**src/rtl/octal_codec_pkg.sv**
```systemverilog
// Shared types and helpers for the octal encoder/decoder pair.
// Provides the pulse FSM state enum, code/line widths and the one-hot helper.
package octal_codec_pkg;

   localparam int CODE_W = 3;
   localparam int LINE_W = 8;

   typedef enum logic [1:0] {
      IDLE  = 2'd0,
      DRIVE = 2'd1,
      GAP   = 2'd2
   } state_e;

   function automatic logic [LINE_W-1:0] onehot8(
      input logic [CODE_W-1:0] code
   );
      return LINE_W'(1) << code;
   endfunction

endpackage

```
**src/rtl/octal_pulse_timer.sv**
```systemverilog
// Loadable 8-bit down-counter that saturates at zero.
// Ports: clk, rst_n, clear_i, load_i, load_val_i[7:0], en_i -> zero_o.
module octal_pulse_timer (
   input  logic       clk,
   input  logic       rst_n,
   input  logic       clear_i,
   input  logic       load_i,
   input  logic [7:0] load_val_i,
   input  logic       en_i,
   output logic       zero_o
);

   logic [7:0] cnt_q;
   logic [7:0] cnt_d;

   // clear wins over load, load wins over decrement
   always_comb begin
      cnt_d = cnt_q;
      if (clear_i) begin
         cnt_d = 8'h00;
      end else if (load_i) begin
         cnt_d = load_val_i;
      end else if (en_i && (cnt_q != 8'h00)) begin
         cnt_d = cnt_q - 8'h01;
      end
   end

   always_ff @(posedge clk or negedge rst_n) begin
      if (!rst_n) begin
         cnt_q <= 8'h00;
      end else begin
         cnt_q <= cnt_d;
      end
   end

   assign zero_o = (cnt_q == 8'h00);

endmodule

```
**src/rtl/octal_pulse_decoder.sv**
```systemverilog
// Sequential 3-to-8 line-strobe driver: one-hot pulse per accepted code.
// Ports: clk, rst_n, sel, in_valid/in_ready, binary_in[2:0] -> octal_out[7:0], out_valid, busy, done.
module octal_pulse_decoder
   import octal_codec_pkg::*;
#(
   parameter int PULSE_LEN = 4,
   parameter int GAP_LEN   = 1
) (
   input  logic              clk,
   input  logic              rst_n,
   input  logic              sel,
   input  logic              in_valid,
   output logic              in_ready,
   input  logic [CODE_W-1:0] binary_in,
   output logic [LINE_W-1:0] octal_out,
   output logic              out_valid,
   output logic              busy,
   output logic              done
);

   localparam logic [7:0] P_LOAD = 8'(PULSE_LEN - 1);
   localparam logic [7:0] G_LOAD = (GAP_LEN > 0) ? 8'(GAP_LEN - 1) : 8'h00;

   state_e            state_q, state_d;
   logic [LINE_W-1:0] octal_q, octal_d;
   logic              valid_q, valid_d;

   logic       tmr_clear;
   logic       tmr_load;
   logic [7:0] tmr_val;
   logic       tmr_en;
   logic       tmr_zero;

   octal_pulse_timer u_timer (
      .clk       (clk),
      .rst_n     (rst_n),
      .clear_i   (tmr_clear),
      .load_i    (tmr_load),
      .load_val_i(tmr_val),
      .en_i      (tmr_en),
      .zero_o    (tmr_zero)
   );

   always_comb begin
      state_d   = state_q;
      octal_d   = octal_q;
      valid_d   = valid_q;
      tmr_clear = 1'b0;
      tmr_load  = 1'b0;
      tmr_val   = 8'h00;
      tmr_en    = 1'b0;
      if (!sel) begin
         // dropping sel abandons any pulse in flight
         state_d   = IDLE;
         octal_d   = '0;
         valid_d   = 1'b0;
         tmr_clear = 1'b1;
      end else begin
         unique case (state_q)
            IDLE: begin
               if (in_valid) begin
                  state_d  = DRIVE;
                  octal_d  = onehot8(binary_in);
                  valid_d  = 1'b1;
                  tmr_load = 1'b1;
                  tmr_val  = P_LOAD;
               end
            end
            DRIVE: begin
               if (tmr_zero) begin
                  octal_d = '0;
                  valid_d = 1'b0;
                  if (GAP_LEN > 0) begin
                     state_d  = GAP;
                     tmr_load = 1'b1;
                     tmr_val  = G_LOAD;
                  end else begin
                     state_d = IDLE;
                  end
               end else begin
                  tmr_en = 1'b1;
               end
            end
            GAP: begin
               if (tmr_zero) begin
                  state_d = IDLE;
               end else begin
                  tmr_en = 1'b1;
               end
            end
            default: begin
               state_d = IDLE;
               octal_d = '0;
               valid_d = 1'b0;
            end
         endcase
      end
   end

   always_ff @(posedge clk or negedge rst_n) begin
      if (!rst_n) begin
         state_q <= IDLE;
         octal_q <= '0;
         valid_q <= 1'b0;
      end else begin
         state_q <= state_d;
         octal_q <= octal_d;
         valid_q <= valid_d;
      end
   end

   assign in_ready  = sel & (state_q == IDLE);
   assign busy      = (state_q != IDLE);
   assign done      = sel & (state_q == DRIVE) & tmr_zero;
   assign octal_out = octal_q;
   assign out_valid = valid_q;

endmodule

```
**config.mk**
```make
export PLATFORM = asap7
export DESIGN_NAME = octal_pulse_decoder
export DESIGN_NICKNAME = d
export VERILOG_FILES = /design/src/rtl/octal_codec_pkg.sv /design/src/rtl/octal_pulse_timer.sv /design/src/rtl/octal_pulse_decoder.sv
export SDC_FILE = /design/constraint.sdc
export NUM_CORES = 1
export LEC_CHECK = 0
export BUFFER_PORTS_ARGS = -buffer_cell BUFx2_ASAP7_75t_R
export CAP_MARGIN = 10
export CORE_MARGIN = 2
export CORE_UTILIZATION = 35
export CORNER = BC
export CTS_BUF_LIST = BUFx8_ASAP7_75t_R
export DETAILED_ROUTE_END_ITERATION = 8
export GPL_ROUTABILITY_DRIVEN = 0
export SKIP_LAST_GASP = 1
export SLEW_MARGIN = 10
export SYNTH_ARGS = -nofsm -noshare
export SYNTH_HDL_FRONTEND = slang
export SYNTH_SLANG_ARGS = --single-unit
```
**constraint.sdc**
```tcl
# times in ps, capacitances in fF
create_clock -name clk -period 220 [get_ports clk]
set_input_delay 66 -clock clk [delete_from_list [all_inputs] [get_ports clk]]
set_output_delay 66 -clock clk [all_outputs]
set_load 5 [all_outputs]
```
==> results of run 1 <==
## logic make-up (layout without fill, tap and decap cells)
logic type / Yosys count / count (layout) / share of synthesized area
AO/OA/AOI/OAI: 27 / 27 / 0.166
XOR/XNOR: 5 / 5 / 0.0466
buffers and inverters: 25 / 53 / 0.0849
flip-flops: 19 / 19 / 0.411
other: 1 / 19 / 0.00250
AND/OR/NAND/NOR: 52 / 52 / 0.289
## stage by stage
step | util | worst slack (ps)
after floorplan | - | 4.38
after global placement | 0.446 | 21.0
after detailed placement | 0.446 | 16.8
after CTS | 0.464 | -1.20
after global routing | 0.468 | -4.01
final | 0.468 | -0.555
## state kept, by name (all words and copies together) (netlist names)
| signal | cells |
|---|---|
| octal_out | 8 |
| out_valid | 1 |
| state_q | 2 |
| u_timer.cnt_q | 8 |
## power by group through the flow
| stage | registers, mW | logic (mW) | clock network, mW |
|---|---|---|---|
| 3_5_place_dp | 0.0957 | 0.132 | 0 |
| 4_1_cts | 0.0934 | 0.135 | 0.111 |
| 5_1_grt | 0.0926 | 0.145 | 0.115 |
| 6_report | 0.0922 | 0.138 | 0.109 |
| 2_1_floorplan | 0.0948 | 0.114 | 0 |
| 3_3_place_gp | 0.0957 | 0.130 | 0 |
## what timing repair did
item / in CTS / in global routing
pin swaps: 2 / 0
gates resized for setup: 1 / 0
setup buffers: 3 / 2
setup endpoints to repair: 1 / 3
## per-layer routing
| layer | GRT usage | vias up |
|---|---|---|
| M1 | - | 516 |
| M2 | 0.0768 | 734 |
| M3 | 0.0715 | 49 |
| M4 | 0.0134 | 13 |
| M5 | 0.0117 | 0 |
| M6 | 0 | 0 |
| M7 | 0 | - |
## layout by cell type, fill, tap and decap left out, types with 4 or more instances in the layout
master       instances
DFFASRHQNx1         19
TIEHIx1             19
INVx1               17
BUFx2               17
AND2x2              15
BUFx3               15
AND5x1              10
AO21x1               9
AND3x1               8
NAND2x1              6
OA21x2               5
OA211x2              4
NOR2x1               4
## area by class of cell
cell class	instances	share of cell area
inverter	17	0.0336
tie	19	0.0375
clock buffer	3	0.0237
tap	50	0.0658
sequential	19	0.325
multi-input combinational	84	0.397
clock inverter	1	0.00263
timing repair buffer	32	0.115
## final timing paths
path,startpoint,to,slack [ps],depth (start not counted)
max in group asynchronous,rst_n,u_timer.cnt_q[3],167,1
hold reg to reg,out_valid,out_valid,50,2
setup / recovery,u_timer.cnt_q[5],done,-0.6,3
hold / removal,rst_n,u_timer.cnt_q[7],39,1
setup reg to reg,state_q[1],u_timer.cnt_q[6],35,6
min in group clk,out_valid,out_valid,50,2
## worst reg2reg max path, stage delays in order, from the launching register on
cell and delay (ps):
DFFASRHQNx1 44, BUFx3 19, BUFx3 14, XOR2x2 28, AND5x1 32, XNOR2x2 22
AND2x2 14
==> run_results.csv, run 1 <==
group,metric,value,unit
status,outcome,"complete, but fails checks",
status,violations,"negative setup slack",
final_layout,layout-drive-gt1-share,0.389,
final_layout,instances_no_fill,225,
clocking,tritoncts,"built",
drt,post-route-drc-count,0,
worst_setup_path,crit_path_start_kind,"register",
timing,setup_slack,-0.555,ps
worst_setup_path,cp.arrival,155,ps
clocking,cts_buffers,3,
global_routing,grt_pass1_vias,1231,
timing,tns,-0.555,ps
flow_run,drv_cap,0,
global_routing,grt_pass1_wl,571,um
worst_setup_path,path_class,"reg2out",
worst_setup_path,crit_path_max_fanout,2,
timing,finalCriticalPeriod,221,ps
synthesis,yosysWarnings,1,
worst_setup_path,crit_required,154,ps
clocking,max-clock-path-buffers,2,
power_and_ir_drop,clockPowerShare,0.322,
power_and_ir_drop,vdd.ir_drop.worst,0.00331,V
synthesis,synthTopCellsByArea,"DFFASRHQNx1 (41%), AND2x2 (7.5%), AND5x1 (6.7%)",
timing,setup_violations,1,
floorplanning,ioPinCount,19,
synthesis,ys_seq_area_frac,0.411,
drt,wl_m4,23,um
worst_setup_path,cp-end-kind,"output port",
timing,rsz0062_at_grt,"yes",
timing,worstMarginPinSlew,64.7,ps
synthesis,yosysTopAreaCellShare,0.411,
clocking,cts.clk_slew.worst_paths,11,ps
drt,top_layer_used,"M5",
worst_setup_path,critPathTopFamily,"simple AND/OR/NAND/NOR gates",
clocking,cts.sinks,19,
worst_hold_path,hp-class,"in2async",
final_layout,fillCellCount,249,
synthesis,synthCells,129,
drt,drt_iter0_markers,9,
drt,wl_m2,140,um
final_layout,synthToLayoutAreaGrowth,26.5,%
timing,min_period_over_period,1.00,
drt,post_drt_wl_per_cell,1.57,um
final_layout,multi_input_area,8.79,um2
timing,slew_viol_final,0,
synthesis,synth_top_cell_by_area,"DFFASRHQNx1",
final_layout,final_nets,183,
floorplanning,die_h,11.1,um
power_and_ir_drop,power,340,uW
global_routing,grt_max_degree,22,
timing,timing.fmax,4530,MHz
floorplanning,die_width,11.1,um
final_layout,diodes,0,
timing,fin_skew,1.17,ps
timing,holdWs,38.7,ps
power_and_ir_drop,p_leak,12.3,nW
drt,wl_m3,177,um
global_routing,grt_overflow,0,
floorplanning,num_rows,25,
place,io_buffers,18,
global_routing,grt_usage,0.0358,
drt,final_antenna_net_count,0,
drt,dr.pass1.iters,2,
worst_setup_path,slowest_delay,43,ps
synthesis,ys_seq_elements,19,
floorplanning,start_util,0.370,
place,placed_area,21.1,um2
place,dp_cells,216,
clocking,cts_root_buf,"BUFx8",
worst_setup_path,slowest_stage,"DFFASRHQNx1",
place,dpl.hpwl,271,um
synthesis,synth_commonest_cells,"DFFASRHQNx1 (19), INVx1 (17), AND2x2 (15), AND5x1 (10), AO21x1 (9)",
power_and_ir_drop,pwr-share-seq,0.271,
floorplanning,die_area,123,um2
clocking,htreeDepth,1,
drt,wirelength,353,um
power_and_ir_drop,combPwrFrac,0.407,
power_and_ir_drop,p_int,209,uW
power_and_ir_drop,switching_share,0.386,
timing,max_slew_margin,0.798,
synthesis,synth_cell_types,29,
drt,via_per_inst,5.83,
synthesis,synthFlopType,"DFFASRHQNx1",
worst_setup_path,crit_chain,"AND4x2, AND5x1, BUFx3",
clocking,hold_buffers,0,
synthesis,yosysMostFrequentCell,"DFFASRHQNx1",
synthesis,ys_async_sr_fraction,1.00,
final_layout,seqCellArea,7.20,um2
drt,dr_total_vias,1312,
timing,finalHoldViolCount,0,
synthesis,netlist_area,17.5,um2
synthesis,avgSynthCellArea,0.136,um2
worst_setup_path,cp_num_buf_inv,1,
power_and_ir_drop,p_sw,131,uW
floorplanning,fp.coreArea,47.4,um2
clocking,worstSkewPairLatency,34,ps
final_layout,postLayoutCellArea,22.2,um2
power_and_ir_drop,p_per_area,15300,mW/mm2
Note: power is estimated with default switching activity, not from simulation.
==> run 2: changes to the inputs <==
--- a/config.mk
+++ b/config.mk
@@ -5,13 +5,13 @@
 export SDC_FILE = /design/constraint.sdc
 export NUM_CORES = 1
 export LEC_CHECK = 0
-export BUFFER_PORTS_ARGS = -buffer_cell BUFx2_ASAP7_75t_R
 export CAP_MARGIN = 10
 export CORE_MARGIN = 2
 export CORE_UTILIZATION = 35
 export CORNER = BC
 export CTS_BUF_LIST = BUFx8_ASAP7_75t_R
 export DETAILED_ROUTE_END_ITERATION = 8
+export DONT_BUFFER_PORTS = 1
 export GPL_ROUTABILITY_DRIVEN = 0
 export SKIP_LAST_GASP = 1
 export SLEW_MARGIN = 10
==> constraint.sdc (replaced) <==
# times in ps, capacitances in fF
create_clock -name clk -period 270 [get_ports clk]
set_input_delay 81 -clock clk [delete_from_list [all_inputs] [get_ports clk]]
set_output_delay 81 -clock clk [all_outputs]
set_load 5 [all_outputs]
==> run 2 against run 1 <==
Against the previous run:
- first-iteration DRC count grew 110%
- the run now ends clean
- highest routed layer unchanged
- sequential cell count unchanged
- wire length fell by 2.8%
- critical path depth is 1 lower
- final cell count shrank 13%
- core utilization down 5.0 points
- largest cell class unchanged
- cell area decreased by 11%
- non-clock buffer count shrank 30
- worst hold slack got worse by 10 ps
==> run_results.csv, run 2 (synthesis gave the netlist of run 1 again) <==
group,metric,value,unit
status,outcome,"complete, no violations",
floorplanning,ioPinCount,19,
timing,slew_viol_final,0,
floorplanning,num_rows,25,
power_and_ir_drop,vdd.ir_drop.worst,0.00263,V
drt,via_per_inst,6.26,
power_and_ir_drop,p_per_area,12800,mW/mm2
timing,fin_skew,1.09,ps
floorplanning,fp.coreArea,47.4,um2
final_layout,diodes,0,
floorplanning,die_width,11.1,um
clocking,htreeDepth,1,
timing,holdWs,28.4,ps
place,placed_area,19.2,um2
worst_setup_path,reg2regPathDepth,4,
final_layout,instances_no_fill,195,
clocking,max-clock-path-buffers,2,
place,dpl.hpwl,255,um
clocking,cts_root_buf,"BUFx8",
drt,post_drt_wl_per_cell,1.76,um
global_routing,grt_overflow,0,
clocking,hold_buffers,0,
worst_setup_path,crit_path_max_fanout,7,
worst_hold_path,hp-class,"in2async",
worst_setup_path,crit_chain,"AND4x1, AND5x1",
place,preCtsSetupSlack,44.8,ps
floorplanning,start_util,0.370,
timing,min_period_over_period,0.972,
timing,max_slew_margin,0.781,
floorplanning,die_area,123,um2
clocking,cts_resized,0,
final_layout,postLayoutCellArea,19.8,um2
final_layout,layout_common_cells,"DFFASRHQNx1 (19), TIEHIx1 (19), INVx1 (18), AND2x2 (15), AND5x1 (10)",
worst_setup_path,cp-end-kind,"output port",
timing,setup_violations,0,
power_and_ir_drop,power,252,uW
worst_setup_path,slowest_stage,"DFFASRHQNx1",
clocking,tritoncts,"built",
timing,tns,0,ps
clocking,cts.sinks,19,
worst_setup_path,crit_required,189,ps
final_layout,layout-drive-gt1-share,0.255,
drt,post-route-drc-count,0,
global_routing,grt_pass1_wl,546,um
clocking,postCtsSetupBuffers,0,
worst_setup_path,path_class,"reg2out",
drt,drt_iter0_markers,19,
clocking,cts_buffers,3,
global_routing,grt_pass1_vias,1121,
drt,wirelength,343,um
drt,dr.pass1.iters,2,
floorplanning,die_h,11.1,um
place,dp_cells,191,
worst_setup_path,slowest_delay,52,ps
global_routing,grt_usage,0.0347,
final_layout,synthToLayoutAreaGrowth,12.8,%
timing,finalHoldViolCount,0,
final_layout,final_util,0.417,
drt,dr_total_vias,1221,
clocking,cts.clk_slew.worst_paths,11,ps
timing,timing.fmax,3810,MHz
timing,worstMarginPinSlew,70.0,ps
worst_setup_path,crit_path_start_kind,"register",
worst_setup_path,cp.arrival,182,ps
global_routing,grt_max_degree,25,
drt,final_antenna_net_count,0,
timing,finalCriticalPeriod,262,ps
flow_run,drv_cap,0,
final_layout,final_nets,153,
timing,setup_slack,7.50,ps
power_and_ir_drop,p_leak,9.63,nW
place,io_buffers,0,
clocking,worstSkewPairLatency,34,ps
timing,rsz0062_at_grt,"no",
==> run 2: worst paths after layout <==
check                                 start  slack [ps]          endpoint
max                        u_timer.cnt_q[0]           8              done
min                                   rst_n          28  u_timer.cnt_q[7]
max reg2reg                      state_q[1]          77  u_timer.cnt_q[6]
min reg2reg                u_timer.cnt_q[7]          50  u_timer.cnt_q[7]
max in group asynchronous             rst_n         230  u_timer.cnt_q[4]
min in group clk                        sel          47        state_q[1]
==> run 2: area by class of cell <==
cell class	count	area (um2)
clock inverter	1	0.0437
tap	50	1.46
tie	19	0.831
sequential	19	7.20
multi-input combinational	84	8.79
timing repair buffer	2	0.175
fill	245	27.6
inverter	17	0.744
clock buffer	3	0.525
==> run 2: per-layer routing <==
metal	global-route usage	vias to the layer above	routed length (um)	part of all wire
M7	0	-	0	0
M6	0	0	0	0
M2	0.0701	668	122	0.36
M1	-	457	-	-
M4	0.0173	16	33	0.096
M5	0.0141	0	21	0.061
M3	0.0678	80	165	0.48
==> run 2: power by group <==
group	internal [mW]	total, mW	leakage [nW]	switching (mW)
logic	0.0336	0.0870	7.22	0.0535
registers	0.0720	0.0787	1.93	0.00662
clock network	0.0513	0.0866	0.473	0.0353
total	0.157	0.252	9.63	0.0954
==> run 2: worst max-delay path, delay by kind of cell (launching register included) <==
kind	cells	cell delay (ps)
flip-flops	1	52
AND/OR/NAND/NOR	2	93
==> run 3: changes to the inputs <==
==> constraint.sdc (replaced) <==
# times in ps, capacitances in fF
create_clock -name clk -period 270 [get_ports clk]
set_input_delay 13.5 -clock clk [delete_from_list [all_inputs] [get_ports clk]]
set_output_delay 13.5 -clock clk [all_outputs]
set_load 5 [all_outputs]
==> run 3 against run 2 <==
Against the previous run:
- clock power decreased by 0.5%
- critical path depth unchanged
- combinational power grew 3.6%
- sequential share of layout area is 0.89 points lower
- critical endpoint unchanged
==> run_results.csv, run 3 (synthesis gave the netlist of run 1 again) <==
group,metric,value,unit
worst_setup_path,slowest_stage,"DFFASRHQNx1",
clocking,htreeDepth,1,
drt,dr_total_vias,1218,
floorplanning,num_rows,25,
final_layout,instances_no_fill,202,
flow_run,drv_cap,0,
timing,min_period_over_period,0.760,
drt,via_per_inst,6.03,
global_routing,grt_usage,0.0352,
drt,final_antenna_net_count,0,
drt,post_drt_wl_per_cell,1.70,um
final_layout,layout_common_cells,"DFFASRHQNx1 (19), TIEHIx1 (19), INVx1 (18), AND2x2 (15), AND5x1 (10)",
drt,drt_iter0_markers,35,
worst_setup_path,worstSetupEndpoint,"done",
final_layout,synthToLayoutAreaGrowth,15.6,%
final_layout,postLayoutCellArea,20.3,um2
worst_setup_path,rrSetupSlack,73,ps
global_routing,grt_pass1_wl,551,um
timing,setup_violations,0,
clocking,worstSkewPairLatency,35,ps
clocking,cts_resized,0,
place,dpl.hpwl,251,um
final_layout,final_nets,160,
floorplanning,die_area,123,um2
floorplanning,die_h,11.1,um
power_and_ir_drop,p_per_area,12700,mW/mm2
power_and_ir_drop,p_leak,9.88,nW
final_layout,layout-drive-gt1-share,0.289,
floorplanning,start_util,0.370,
global_routing,grt_max_degree,18,
timing,finalHoldViolCount,0,
final_layout,multi_input_area,8.79,um2
final_layout,fillCellCount,259,
timing,finalCriticalPeriod,205,ps
worst_setup_path,worstReg2RegEnd,"u_timer.cnt_q[6]",
drt,dr.pass1.iters,4,
worst_setup_path,crit_path_start_kind,"register",
timing,tns,0,ps
worst_setup_path,critPathTopFamily,"flip-flops",
worst_setup_path,crit_required,257,ps
timing,setup_slack,64.7,ps
power_and_ir_drop,vdd.ir_drop.worst,0.00281,V
worst_setup_path,cp.depth,2,
place,dp_cells,190,
worst_setup_path,crit_start,"state_q[0]",
place,preCtsSetupSlack,73.8,ps
clocking,cts_root_buf,"BUFx8",
global_routing,grt_overflow,0,
floorplanning,die_width,11.1,um
worst_setup_path,cp_num_buf_inv,1,
drt,wirelength,344,um
timing,max_slew_margin,0.741,
clocking,cts.clk_slew.worst_paths,11,ps
worst_setup_path,path_class,"reg2out",
global_routing,grt_pass1_vias,1118,
clocking,cts_buffers,3,
worst_hold_path,hp-class,"in2reg",
place,placed_area,19.1,um2
timing,worstMarginPinSlew,82.9,ps
worst_setup_path,crit_path_max_fanout,16,
floorplanning,fp.coreArea,47.4,um2
worst_setup_path,cp-end-kind,"output port",
drt,post-route-drc-count,0,
worst_setup_path,crit_chain,"INVx1, AND5x1",
final_layout,diodes,0,
timing,timing.fmax,4870,MHz
clocking,tritoncts,"built",
final_layout,seqCellArea,7.20,um2
clocking,cts.sinks,19,
status,outcome,"complete, no violations",
timing,slew_viol_final,0,
timing,fin_skew,2.17,ps
worst_setup_path,slowest_delay,75,ps
timing,rsz0062_at_grt,"no",
worst_setup_path,cp.arrival,192,ps
floorplanning,ioPinCount,19,
place,io_buffers,0,
worst_setup_path,r2r-start,"state_q[0]",
worst_setup_path,reg2regPathDepth,4,
clocking,max-clock-path-buffers,2,
==> run 3: changes by cell type in the layout (fill, tap and decap cells not counted), sizes merged <==
cell  delta
BUF      +7
==> run 3: layout make-up <==
type,instances,share of cell area
multi-input combinational,84,0.434
clock buffer,3,0.0259
sequential,19,0.355
tie,19,0.0410
tap,50,0.0719
inverter,17,0.0367
clock inverter,1,0.00216
timing repair buffer,9,0.0331
==> run 3: worst min path at each step <==
stage	from	to	cells past startpoint
2_1_floorplan	rst_n	octal_out[0]	0
3_3_place_gp	rst_n	u_timer.cnt_q[7]	0
3_5_place_dp	rst_n	u_timer.cnt_q[4]	0
4_1_cts	in_valid	out_valid	2
5_1_grt	sel	state_q[0]	2
6_report	sel	state_q[0]	2
==> run 3: stage by stage <==
stage                     utilization  hold WS [ps]  power [mW]
after floorplan                     -         -3.40       0.170
after CTS                       0.428          1.23       0.259
after global routing            0.428          1.90       0.266
after global placement          0.403         -2.70       0.165
final                           0.428          2.17       0.257
after detailed placement        0.403         -2.71       0.166
==> run 3: worst reg2reg max path, stage delays in order, from the launching register on <==
cell	delay, ps
DFFASRHQNx1	76
XOR2x2	41
AND5x1	32
XNOR2x2	22
AND2x2	14
==> run 3: repair_timing <==
action,4_1_cts,5_1_grt
setup endpoints to repair,0,0
setup buffers,0,0
endpoints found under the hold margin,32,0
hold buffers,8,0
==> run 3: routing by layer <==
layer	global-route usage	routed length (um)	part of all wire	up-vias
M1	-	-	-	470
M2	0.0776	136	0.40	673
M3	0.0678	163	0.47	60
M4	0.0153	29	0.084	15
M5	0.0104	15	0.044	0
M6	0	0	0	0
M7	0	0	0	-
==> run 3: power by group <==
part / leakage (nW) / switching, mW / total (mW) / internal (mW)
Sequential: 1.93 / 0.00838 / 0.0804 / 0.0720
Combinational: 7.47 / 0.0556 / 0.0901 / 0.0345
Clock: 0.473 / 0.0350 / 0.0862 / 0.0513
